**src/rtl/sr_cmd_gen_debounce_edge.sv**
```systemverilog
// One button channel: 2-flop synchroniser, stability-count debouncer and
// registered rising-edge pulse on the debounced level.
module debounce_edge #(
  parameter int DEBOUNCE_CYCLES = 4
) (
  input  logic clk,
  input  logic rst,
  input  logic btn,
  output logic db,
  output logic rise
);

  localparam int CW = $clog2(DEBOUNCE_CYCLES + 1);

  logic          sync1;
  logic          sync2;
  logic [CW-1:0] dcnt;
  logic          accept;

  // The new level is taken on the edge that completes the stable run.
  assign accept = (sync2 != db) && ((int'(dcnt) + 1) >= DEBOUNCE_CYCLES);

  always_ff @(posedge clk) begin
    if (rst) begin
      sync1 <= 1'b0;
      sync2 <= 1'b0;
      dcnt  <= '0;
      db    <= 1'b0;
      rise  <= 1'b0;
    end else begin
      sync1 <= btn;
      sync2 <= sync1;
      if (sync2 == db) begin
        dcnt <= '0;
      end else if (accept) begin
        db   <= sync2;
        dcnt <= '0;
      end else begin
        dcnt <= dcnt + 1'b1;
      end
      rise <= accept & sync2;
    end
  end

endmodule

```
**src/rtl/sr_cmd_gen.sv**
```systemverilog
// Button-to-SR command stage: two debounced channels feed a registered
// arbiter that never drives s and r together, plus saturating press counters.
module sr_cmd_gen #(
  parameter int DEBOUNCE_CYCLES = 4,
  parameter int CNT_W           = 8
) (
  input  logic             clk,
  input  logic             rst,
  input  logic             btn_set,
  input  logic             btn_rst,
  output logic             s,
  output logic             r,
  output logic             conflict,
  output logic [CNT_W-1:0] set_count,
  output logic [CNT_W-1:0] rst_count
);

  logic rise_set_p0;
  logic rise_rst_p0;
  logic issue_set;
  logic issue_rst;

  function automatic logic [CNT_W-1:0] sat_inc(input logic [CNT_W-1:0] v);
    return (&v) ? v : v + 1'b1;
  endfunction

  debounce_edge #(.DEBOUNCE_CYCLES(DEBOUNCE_CYCLES)) u_db_set (
    .clk  (clk),
    .rst  (rst),
    .btn  (btn_set),
    .db   (),
    .rise (rise_set_p0)
  );

  debounce_edge #(.DEBOUNCE_CYCLES(DEBOUNCE_CYCLES)) u_db_rst (
    .clk  (clk),
    .rst  (rst),
    .btn  (btn_rst),
    .db   (),
    .rise (rise_rst_p0)
  );

  assign issue_set = rise_set_p0 & ~rise_rst_p0;
  assign issue_rst = rise_rst_p0 & ~rise_set_p0;

  // Arbiter stage: simultaneous presses are dropped and flagged, not counted.
  always_ff @(posedge clk) begin
    if (rst) begin
      s         <= 1'b0;
      r         <= 1'b0;
      conflict  <= 1'b0;
      set_count <= '0;
      rst_count <= '0;
    end else begin
      s        <= issue_set;
      r        <= issue_rst;
      conflict <= rise_set_p0 & rise_rst_p0;
      if (issue_set) set_count <= sat_inc(set_count);
      if (issue_rst) rst_count <= sat_inc(rst_count);
    end
  end

endmodule
```
**config.mk**
```make
export PLATFORM = ihp-sg13g2
export DESIGN_NAME = sr_cmd_gen
export DESIGN_NICKNAME = d
export VERILOG_FILES = /design/src/rtl/sr_cmd_gen_debounce_edge.sv /design/src/rtl/sr_cmd_gen.sv
export SDC_FILE = /design/constraint.sdc
export NUM_CORES = 1
export LEC_CHECK = 0
export ABC_AREA = 1
export BUFFER_PORTS_ARGS = -buffer_cell sg13g2_buf_1
export CAP_MARGIN = 20
export CORE_UTILIZATION = 56
export CTS_BUF_LIST = sg13g2_buf_16
export DETAILED_ROUTE_END_ITERATION = 7
export PLACE_DENSITY = 0.79
export SYNTH_ARGS = -nofsm -noshare
export SYNTH_HDL_FRONTEND = slang
export SYNTH_HIERARCHICAL = 1
export SYNTH_SLANG_ARGS = --single-unit
```
**constraint.sdc**
```tcl
create_clock -name clk -period 1.1 [get_ports clk]
set_input_delay 0.11 -clock clk [delete_from_list [all_inputs] [get_ports clk]]
set_output_delay 0.11 -clock clk [all_outputs]
set_load 0.01 [all_outputs]
```
Word level (Yosys, flattened, before mapping)

Index checks and enable logic that the tools add are counted.

$add $sub $neg: 6
Order comparisons: 2
Eq/ne operators: 4
Bitwise logic cells: 11
Reductions and logical operators: 10

Operators with widths:

| kind                | count |
|---|---|
| $ge 32x4->1 const B | 2 |
| $add 8x1->8 const B | 2 |
| $reduce_and 8->1    | 2 |
| $add 3x1->4 const B | 2 |
| $reduce_and 2->1    | 4 |
| $add 3x1->3 const B | 2 |
| $not 1->1           | 6 |
| $reduce_or 3->1     | 2 |
| $and 1x1->1         | 5 |
| $eq 1x1->1          | 2 |
| $logic_and 1x1->1   | 2 |
| $ne 1x1->1          | 2 |

Register bits: 33
Input bits: 4
Output and inout bits: 19

Depth between registers and ports, before layout

Gate-level depths: netlist of the first run.

Word-level depth: 4
Mapped depth: 7
Depth with buffers taken out: 7

Modules after synthesis

Netlist of the first run, hierarchy kept.

Modules (own cells, without submodules):

| module        | instances | cells each | area each (sq um) |
|---|---|---|---|
| sr_cmd_gen    | 1         | 109        | 1714.6 |
| debounce_edge | 2         | 29         | 533.4 |

Worst setup path before layout of the first run

No wires, ideal clock.

Path kind: register -> register
From: register set_count[1]
To: register set_count[2]
Setup time: 0.126 ns
Data arrival time: 0.879 ns
Path slack: 0.094 ns
Cell stages (with the launch flop): 8
Buffers on the path: 1
Path through: dfrbpq_1 -> nand3_1 -> nor3_2 -> nand4_1 -> buf_4 -> nand2_2 -> nand2_1 -> a21oi_1

Cells in the longest elaborated chain, start to end: 3
Elaborated cells between the ends (all ways): 4
Classes of those cells: add/sub (1); bitwise (1); reduce/logical (2)

RTL lines:

| element                                                             | RTL line         | RTL |
|---|---|---|
| from (decl)                                                         | sr_cmd_gen.sv:14 | `output logic [CNT_W-1:0] set_count,` |
| from (signal assigned)                                              | sr_cmd_gen.sv:58 | `if (issue_set) set_count <= sat_inc(set_count);` |
| parallel branches: the longest is 3 deep, another holds $add 8x1->8 | --               |  |

Several ways; the timed one is not identified.
A chain may end at the register's enable or synchronous reset.

Final worst setup path of the first run

From: register set_count[2]
To: register set_count[2]

Same word-level chain as after synthesis.

==> results of run 1 <==
## report_power, final
group | internal [µW] | total, µW | switching [µW]
clock | 1210 | 1650 | 449
combinational | 21.8 | 70.6 | 48.8
sequential | 1650 | 1660 | 8.71
## layout by cell type, fill, tap and decap left out
cell	synthesis	routed
nor2b_2	2	2
nor2_2	1	1
o21ai_1	3	3
nand4_1	2	2
buf_1	1	42
a21oi_2	2	6
buf_2	0	2
nor4_2	0	1
nand2_2	4	7
tielo	2	2
nor3_1	11	11
inv_4	2	2
and2_1	1	1
dfrbpq_2	0	3
nand2b_1	1	1
inv_1	14	20
nor3_2	1	1
a21oi_1	12	8
buf_16	0	9
xnor2_1	7	7
tiehi	3	33
nor2_1	19	19
dfrbpq_1	33	30
nand3_1	13	13
nand2_1	21	18
inv_2	2	3
nor2b_1	8	8
## path summary, 6_finish.rpt
| kind | from | to | slack [ps] |
|---|---|---|---|
| hold / removal | btn_rst | u_db_rst/sync1$_SDFF_PP0_ | 100 |
| setup / recovery | set_count[2]$_SDFFE_PP0P_ | set_count[2]$_SDFFE_PP0P_ | -4 |
| setup reg to reg | set_count[2]$_SDFFE_PP0P_ | set_count[2]$_SDFFE_PP0P_ | -4 |
| hold reg to reg | u_db_rst/sync1$_SDFF_PP0_ | u_db_rst/sync2$_SDFF_PP0_ | 260 |
## cells by family (layout without fill, tap and decap cells)
logic type	count (synthesis)	count (layout)	share of synthesized area (%)
buf+inv	20	78	4.827
xor+xnor	7	7	3.653
other cells	5	35	1.305
compound gates	17	17	5.936
flops	33	33	58.12
simple gates	85	85	26.16
## metrics by stage
| stage | setup TNS, ps | util (%) | power [µW] |
|---|---|---|---|
| 2_1_floorplan | 0 | - | 1712 |
| 3_3_place_gp | 0 | 67.05 | 1727 |
| 3_5_place_dp | -8.952 | 67.05 | 1731 |
| 4_1_cts | 0 | 76.56 | 3384 |
| 5_1_grt | -716.4 | 79.64 | 3457 |
| 6_report | -3.856 | 79.64 | 3382 |
## registers in the layout, summed over array words and instances (netlist names)
| name | cells |
|---|---|
| u_db_set/rise | 1 |
| u_db_rst/sync2 | 1 |
| r | 1 |
| set_count | 8 |
| u_db_set/sync2 | 1 |
| u_db_rst/db | 1 |
| s | 1 |
| u_db_rst/sync1 | 1 |
| u_db_set/sync1 | 1 |
| conflict | 1 |
| rst_count | 8 |
| u_db_set/db | 1 |
| u_db_rst/rise | 1 |
| u_db_set/dcnt | 3 |
| u_db_rst/dcnt | 3 |
## layout make-up
cell class / count / area [µm²]
Timing Repair Buffer: 44 / 323.0
Multi-Input combinational cell: 109 / 1038
Tie cell: 35 / 254.0
Inverter: 18 / 114.3
Clock buffer: 9 / 408.2
Fill cell: 176 / 970.7
Clock inverter: 7 / 38.10
Sequential cell: 33 / 1622
## metal layers
metal,wire length [µm],global-route usage [%],share of wire (%)
Metal5,0,0,0
Metal4,165,0,3.2
Metal3,1967,8.380,38
Metal2,3001,18.59,58
## timing repair
item / CTS / global route
pin swaps: 0 / 6
gates resized for setup: 0 / 13
endpoints found under the hold margin: 0 / 0
setup buffers: 1 / 13
endpoints found under the setup margin: 6 / 14
cloned: 0 / 0
hold buffers: 0 / 0
## critical path: cells and delay by family (launching register included)
kind | cells | cell delay (ps)
AND/OR/NAND/NOR | 5 | 570
AO/OA/AOI/OAI | 1 | 70
buffers and inverters | 1 | 130
flip-flops | 1 | 200
==> summary.txt, run 1 <==
Outcome
  – Outcome: complete, but fails checks
  – Failing checks: negative setup slack

Synthesis
  – Avg Cell Area, Syn: 16.66 µm²
  – Main flop type after synthesis: dfrbpq_1
  – Post-Synthesis Cells: 167
  – Yosys warns: 5
  – Post-synth top cells: dfrbpq_1 (33), nand2_1 (21), nor2_1 (19)
  – Seq/Total Area, Yosys: 58.12%
  – Synthesized cell area: 0.002781 mm²
  – Distinct cells, synth: 25
  – Area share of the largest cell type after synthesis: 58.12%
  – Largest area contributor in the netlist: dfrbpq_1
  – Post-synthesis register bit count: 33
  – Top-count cell post-synth: dfrbpq_1
  – Top post-synthesis cells by area: dfrbpq_1 (58%), nand2_1 (5.5%), nor2_1 (5.0%)

Route
  – Detailed Route WL: 5.133 mm
  – DRC violations left: 0
  – DRT iter0 DRCs: 74
  – Via density: 5.271
  – Via count: 1344
  – Final ANT Viol Nets: 0
  – DR pass1 iterations: 4
  – Wire length per cell: 20.13 µm

Clock network
  – CTS tree: done
  – TritonCTS Sinks: 33
  – CTS clk-pin slew, worst paths: 20 ps
  – Maximum clock path buffer count: 2
  – Worst-Skew Late Latency: 160 ps
  – H-tree levels: 3
  – Clock buffer count from CTS: 9
  – Root Buffer: buf_16

Placed design
  – Port buffer count: 22
  – Global placer's final weighted congestion: 0.4710
  – Placed wire-length estimate: 3.354 mm
  – Dpl ws: -8.952 ps
  – Dpl cells: 225
  – Placed inst area: 0.003197 mm²

Min path
  – HP Class: in2reg
  – Hold depth: 2

Cells and area
  – Nets@finish: 254
  – Final instance area: 0.003798 mm²
  – Post-route insts no fill: 255
  – Share of layout cells above drive strength 1: 14.51%
  – Area Growth Syn to Fin: 36.53%
  – Antenna diodes: 0

Die
  – CORE AREA: 0.004768 mm²
  – Die Ht: 105.5 µm
  – Die X: 105.5 µm
  – Rows: 18
  – Initial Utilization: 58.33%
  – Die area: 0.01113 mm²
  – Tap cell count: 0
  – IO Count: 23

Timing
  – Crit path time final: 1104 ps
  – Worst rel slew slack: 91.49%
  – Final hold slack: 104.6 ps
  – Max Fclk: 905.9 MHz
  – Final cycle utilization of the critical path: 100.4%
  – Post-route setup slack: -3.856 ps
  – Max-fanout violation count: 0
  – Slew Viols, Final: 0
  – Skew final: 5.191 ps
  – Final setup fails: 1
  – Worst Tran Pin Value: 213.4 ps
  – Hold Vio Cnt, Final: 0
  – RSZ-0062 raised after global routing: yes

Worst setup path
  – Critical Path End Type: flip-flop
  – Worst EP arrival: 1130 ps
  – Kind of critical path: reg2reg
  – Cell-by-cell trace of the critical path: nand3_1 > nor3_2 > nand4_1 > buf_2 > nand2_2 > nand2_2 > a21oi_1
  – Slowest stage delay, CP: 200 ps
  – Reg2Reg Depth: 7
  – CP Data Required Time: 1130 ps
  – CP max-delay cell: dfrbpq_2
  – Most frequent CP cell: nand2_2
  – Startpoint class of the critical path: flip-flop
  – Crit-path max FO: 7

Global route
  – Initial antenna violation count: 0
  – Grt ovf: 0
  – First-pass GRT wire length: 7.660 mm
  – Largest net degree at the start of global routing: 9
  – Vias in the first global route: 1239
  – Gr usage total: 6.412%

Pwr
  – PwrDens: 890.6 mW/mm²
  – Leak pwr: 0.09016 µW
  – Peak VDD IR: 0.007248 V

Flow run
  – Maxcap violations: 0
No activity file was read; power rests on OpenSTA's default activity.
==> run 2: changes to the inputs <==
- CORE_UTILIZATION: 56 -> 40
- PLACE_DENSITY: 0.79 -> 0.58
- SKIP_LAST_GASP: default -> 1
==> run 2 against run 1 <==
The run now ends clean. Flip-flop and latch count did not move. Combinational power fell by 5.8%. Fmax rose by 7.8%. Design area fell by 2.5%. Routed wire length fell by 19%.
==> summary.txt, run 2 (synthesis gave the netlist of run 1 again) <==
Clock network
  – CTS tree: done
  – TritonCTS Sinks: 33
  – Worst-Skew Late Latency: 160 ps
  – Root Buffer: buf_16
  – Maximum clock path buffer count: 2
  – CTS clk-pin slew, worst paths: 20 ps
  – Hold_buf cts: 0
  – Clock buffer count from CTS: 9
  – H-tree levels: 3

Pwr
  – Combinational share of power: 2.0%
  – Part of the power in registers: 49.4%
  – Pint: 2875 µW
  – Net Switching: 481.3 µW
  – PwrDens: 906.3 mW/mm²
  – Clock network fraction of design power: 48.7%
  – Peak VDD IR: 0.005882 V
  – Switching Fraction: 14.34%
  – Leak pwr: 0.1984 µW

Cells and area
  – Final instance area: 0.003703 mm²
  – Nets@finish: 248
  – Area Growth Syn to Fin: 33.14%
  – Leading registers by flop count: rst_count: 8 flops, set_count: 8 flops
  – Fillers: 379
  – Antenna diodes: 0
  – Final Util: 56.18%
  – Share of layout cells above drive strength 1: 10.04%
  – Most frequent cells in the layout: buf_1 (37), tiehi (33), dfrbpq_1 (32)
  – Most common cell after layout, fill and taps aside: buf_1

Die
  – Die X: 118.4 µm
  – Die area: 0.01402 mm²
  – Die Ht: 118.4 µm
  – Initial Utilization: 42.20%
  – Tap cell count: 0
  – CORE AREA: 0.006592 mm²
  – IO Count: 23
  – Rows: 21

Route
  – Wl on Metal2: 2.360 mm
  – Final ANT Viol Nets: 0
  – DRC violations left: 0
  – Metal3 WL: 1.735 mm
  – DRT iter0 DRCs: 56
  – Wire length per cell: 16.63 µm
  – Detailed Route WL: 4.142 mm
  – Via count: 1206
  – Detail Route Metal4 WL: 46 µm
  – DR pass1 iterations: 4
  – Via density: 4.843

Worst setup path
  – Worst path buffer plus inverter count: 1
  – CP max-delay cell: nor4_1
  – Kind of critical path: reg2reg
  – Slowest stage delay, CP: 200 ps
  – Crit-path max FO: 3
  – Crit path max-delay family: simple AND/OR/NAND/NOR gates
  – Startpoint class of the critical path: flip-flop
  – Reg2Reg Depth: 6
  – Worst EP arrival: 1070 ps
  – Crit path depth: 6
  – Critical Path End Type: flip-flop
  – Cell-by-cell trace of the critical path: nand3_1 > buf_1 > nor4_1 > and2_1 > nor2b_1 > nor3_1
  – CP Data Required Time: 1140 ps

Timing
  – Worst Tran Pin Value: 233.3 ps
  – Crit path time final: 1024 ps
  – Hold Vio Cnt, Final: 0
  – Max-fanout violation count: 0
  – Skew final: 3.478 ps
  – Final cycle utilization of the critical path: 93.10%
  – Max Fclk: 976.4 MHz
  – Final setup fails: 0
  – Worst rel slew slack: 90.69%
  – Post-route setup slack: 75.88 ps
  – Slew Viols, Final: 0

Global route
  – Gr usage total: 4.452%
  – First-pass GRT wire length: 6.861 mm
  – Initial antenna violation count: 0
  – Largest net degree at the start of global routing: 9
  – Vias in the first global route: 1225
  – Grt ovf: 0

Min path
  – Hold depth: 2
  – HP Class: in2reg

Flow run
  – Maxcap violations: 0

Placed design
  – Placed wire-length estimate: 3.181 mm
  – Global placer's final weighted congestion: 0.4640
  – Dpl ws: 35.02 ps
  – Placed inst area: 0.003226 mm²
  – Port buffer count: 22

Outcome
  – Outcome: completed
-- run 2: changes by cell type in the layout (fill, tap and decap cells not counted), moves of 2 or more --
cell      before  now
a21oi_1        8   12
a21oi_2        6    2
buf_1         42   37
dfrbpq_1      30   32
dfrbpq_2       3    1
nand2_1       18   21
nand2_2        7    4
-- run 2: path summary, 6_finish.rpt --
| path | to | slack, ps | start |
|---|---|---|---|
| max | set_count[6]$_SDFFE_PP0P_ | 80 | set_count[2]$_SDFFE_PP0P_ |
| min | u_db_rst/sync1$_SDFF_PP0_ | 100 | btn_rst |
| max reg2reg | set_count[6]$_SDFFE_PP0P_ | 80 | set_count[2]$_SDFFE_PP0P_ |
| min reg2reg | u_db_set/sync2$_SDFF_PP0_ | 260 | u_db_set/sync1$_SDFF_PP0_ |
-- run 2: stage by stage --
step,hold slack (ps),setup TNS (ps),std cells,total power (µW)
final,102.3,0,249,3356
after global routing,103.3,-2.219,249,3448
after CTS,99.16,0,245,3382
after detailed placement,252.6,0,229,1733
after global placement,250.6,0,229,1730
after floorplan,162.8,0,197,1712
-- run 2: cell type report --
class                           count  area, µm²  area share, %
Tie cell                           35      254.0          6.859
Timing Repair Buffer               38      277.6          7.496
Clock inverter                      7      38.10          1.029
Sequential cell                    33       1618          43.70
Clock buffer                        9      408.2          11.02
Inverter                           18      112.5          3.038
Multi-Input combinational cell    109      994.3          26.85
-- run 2: per-layer routing --
metal / GRT usage, % / share of wire [%]
Metal5: 0 / 0
Metal4: 0 / 1.1
Metal3: 6.863 / 42
Metal2: 11.52 / 57
-- run 2: repair_timing --
item,4_1_cts,5_1_grt
setup buffers,0,4
setup endpoints to repair,0,8
gates resized for setup,0,1
-- run 2: power by group through the flow --
stage	registers (µW)	logic, µW	clock network [µW]
2_1_floorplan	1670	45.2	0
3_3_place_gp	1670	62.6	0
3_5_place_dp	1670	64.9	0
4_1_cts	1660	65.5	1660
5_1_grt	1660	77.6	1710
6_report	1660	66.5	1630
==> run 3: changes to the inputs <==
- PLACE_DENSITY: 0.58 -> 0.59
- SYNTH_HIERARCHICAL: 1 -> default
==> run 3 against run 2 <==
Non-clock buffer count increased by 5. Global-route usage rose by 0.12 points. Critical endpoint is now set_count[3]$_SDFFE_PP0P_. Sequential power barely moved. Critical path type unchanged. Utilization rose by 0.66 points. Largest power group unchanged. Clock skew is 1.7 ps lower. Flip-flop and latch count unchanged. Hold slack lost 3.3 ps.
==> summary.txt, run 3 <==
Die
  – Die Ht: 117.1 µm
  – IO Count: 23
  – Rows: 21
  – Die X: 117.1 µm
  – Initial Utilization: 41.62%
  – Die area: 0.01371 mm²
  – Tap cell count: 0
  – CORE AREA: 0.006477 mm²

Min path
  – HP Class: in2reg
  – Hold_sp: btn_set
  – Min-Delay Endpoint: u_db_set.sync1$_SDFF_PP0_
  – Hold depth: 2

Synthesis
  – Top-count cell post-synth: dfrbpq_1
  – Largest area contributor in the netlist: dfrbpq_1
  – Post-synth top cells: dfrbpq_1 (33), nand3_1 (24), nor2_1 (21)
  – Post-Synthesis Cells: 156
  – Post-synthesis xor/xnor area fraction: 5.922%
  – Seq/Total Area, Yosys: 59.96%
  – Distinct cells, synth: 20
  – Largest family of logic cells by synthesized area: simple AND/OR/NAND/NOR gates
  – Area share of the largest cell type after synthesis: 59.96%
  – Main flop type after synthesis: dfrbpq_1
  – Simple-Gate Fraction of Synth Area: 24.29%
  – Mux contribution to synthesized area: 0%
  – Post-synthesis register bit count: 33
  – Synthesized cell area: 0.002696 mm²
  – Top post-synthesis cells by area: dfrbpq_1 (60%), nand3_1 (8.1%), nor2_1 (5.7%)
  – Yosys warns: 1
  – Post-synthesis compound-gate area fraction: 5.450%
  – Avg Cell Area, Syn: 17.28 µm²

Timing
  – Worst Tran Pin Value: 211.9 ps
  – Hold Vio Cnt, Final: 0
  – Skew final: 1.798 ps
  – Max-fanout violation count: 0
  – Final setup fails: 0
  – Slew Viols, Final: 0
  – Final hold slack: 99.03 ps
  – Crit path time final: 1064 ps
  – Final cycle utilization of the critical path: 96.76%
  – Worst rel slew slack: 91.55%
  – RSZ-0062 raised after global routing: yes
  – Max Fclk: 939.5 MHz

Cells and area
  – Leading registers by flop count: rst_count: 8 flops, set_count: 8 flops
  – Most frequent cells in the layout: buf_1 (40), tiehi (33), dfrbpq_1 (31)
  – Most common cell after layout, fill and taps aside: buf_1
  – Area Growth Syn to Fin: 36.54%
  – Post-route insts no fill: 244
  – Share of layout cells above drive strength 1: 8.197%
  – Fillers: 353
  – Nets@finish: 243
  – Antenna diodes: 0

Route
  – DR pass1 iterations: 4
  – Via count: 1169
  – Wire length per cell: 17.01 µm
  – DRC violations left: 0
  – Via density: 4.791
  – Final ANT Viol Nets: 0
  – Detailed Route WL: 4.151 mm
  – DRT iter0 DRCs: 32

Clock network
  – Maximum clock path buffer count: 2
  – CTS clk-pin slew, worst paths: 20 ps
  – CTS tree: done
  – Clock buffer count from CTS: 9
  – TritonCTS Sinks: 33
  – H-tree levels: 3
  – Root Buffer: buf_16
  – Worst-Skew Late Latency: 160 ps

Worst setup path
  – CP Data Required Time: 1130 ps
  – Critical Path End Type: flip-flop
  – Crit-path max FO: 5
  – Worst r2r dst: set_count[3]$_SDFFE_PP0P_
  – Cell-by-cell trace of the critical path: nand3_1 > nor3_2 > nand3_1 > nand2_2 > buf_1 > nand3_1 > a21oi_1
  – Kind of critical path: reg2reg
  – Most frequent CP cell: nand3_1
  – CP max-delay cell: dfrbpq_1
  – R2R setup slack: 40 ps
  – Reg2Reg Depth: 7
  – Reg2reg start: set_count[1]$_SDFFE_PP0P_
  – Worst EP arrival: 1100 ps
  – Origin of the worst setup path: set_count[1]$_SDFFE_PP0P_
  – Slowest stage delay, CP: 180 ps
  – Startpoint class of the critical path: flip-flop

Flow run
  – Maxcap violations: 0

Global route
  – Largest net degree at the start of global routing: 9
  – Initial antenna violation count: 0
  – Gr usage total: 4.577%
  – Vias in the first global route: 1180
  – First-pass GRT wire length: 6.789 mm
  – Grt ovf: 0

Placed design
  – Placed wire-length estimate: 3.216 mm
  – Dpl cells: 221
  – Global placer's final weighted congestion: 0.4635
  – Port buffer count: 22

Pwr
  – Peak VDD IR: 0.006248 V
  – PwrDens: 908.9 mW/mm²
  – Leak pwr: 0.1933 µW

Outcome
  – Outcome: completed
==> run 3: cell count changes in the layout (fill, tap and decap cells not counted), sizes merged, moves of 2 or more <==
cell    previous run  this run
xor2               0         4
nor2              20        22
o21ai              3         0
nand2             25        18
inv               25        20
buf               47        52
nor3              12         4
nand3             13        24
nand3b             0         2
nor2b             10         4
==> run 3: metal layers <==
metal	routed length (µm)	up-vias	GRT usage (%)
Metal5	0	-	0
Metal2	2446	477	12.76
Metal1	-	673	-
Metal4	34	0	0
Metal3	1670	19	6.399
==> run 3: report_power, final <==
part	internal (µW)	switching (µW)
combinational	18.8	40.0
clock	1200	430
sequential	1650	5.22
total	2870	475
==> run 3: repair_timing <==
action / 4_1_cts / 5_1_grt
setup buffers: 1 / 6
hold buffers: 0 / 0
pin swaps: 2 / 5
resized for setup: 1 / 6
endpoints found under the setup margin: 2 / 13
==> run 3: worst max-delay path by stage <==
| stage | endpoint | slack [ps] | cells after the start |
|---|---|---|---|
| 4_1_cts | set_count[1]$_SDFFE_PP0P_ | 7 | 7 |
| 3_5_place_dp | set_count[1]$_SDFFE_PP0P_ | -20 | 7 |
| 6_report | set_count[3]$_SDFFE_PP0P_ | 40 | 7 |
| 2_1_floorplan | set_count[0]$_SDFFE_PP0P_ | 40 | 6 |
| 3_3_place_gp | set_count[0]$_SDFFE_PP0P_ | 20 | 7 |
| 5_1_grt | set_count[3]$_SDFFE_PP0P_ | -80 | 7 |
==> run 3: metrics by stage <==
stage | power, µW | TNS (ps) | setup slack [ps] | util (%) | area, µm²
after floorplan | 1703 | 0 | 44.33 | - | 2936
after global placement | 1718 | 0 | 15.67 | 48.88 | 3166
after detailed placement | 1720 | -24.98 | -20.40 | 48.88 | 3166
after CTS | 3373 | 0 | 7.123 | 55.94 | 3623
after global routing | 3434 | -302.6 | -82.57 | 56.83 | 3681
final | 3346 | 0 | 35.62 | 56.83 | 3681
==> run 3: final cells by class <==
cell class | instances | area, µm² | share of cell area (%)
Clock inverter | 7 | 38.10 | 1.035
Tie cell | 35 | 254.0 | 6.900
Multi-Input combinational cell | 104 | 972.5 | 26.42
Clock buffer | 9 | 408.2 | 11.09
Timing Repair Buffer | 43 | 317.5 | 8.625
Sequential cell | 33 | 1620 | 44.01
Inverter | 13 | 70.76 | 1.922
==> run 3: cells by family (layout without fill, tap and decap cells) <==
logic type | after synthesis | in the layout
other | 2 | 35
xor gates and xnor gates | 11 | 11
and+or+nand+nor | 77 | 77
AOI/OAI and AO/OA | 16 | 16
buffers and inverters | 17 | 72
DFF | 33 | 33
==> run 3: worst max-delay path, delay by kind of cell, from the launching register on <==
kind | cells | cell delay (ps)
buffers and inverters | 1 | 80
AO/OA/AOI/OAI | 1 | 70
flip-flops | 1 | 180
AND/OR/NAND/NOR | 5 | 620
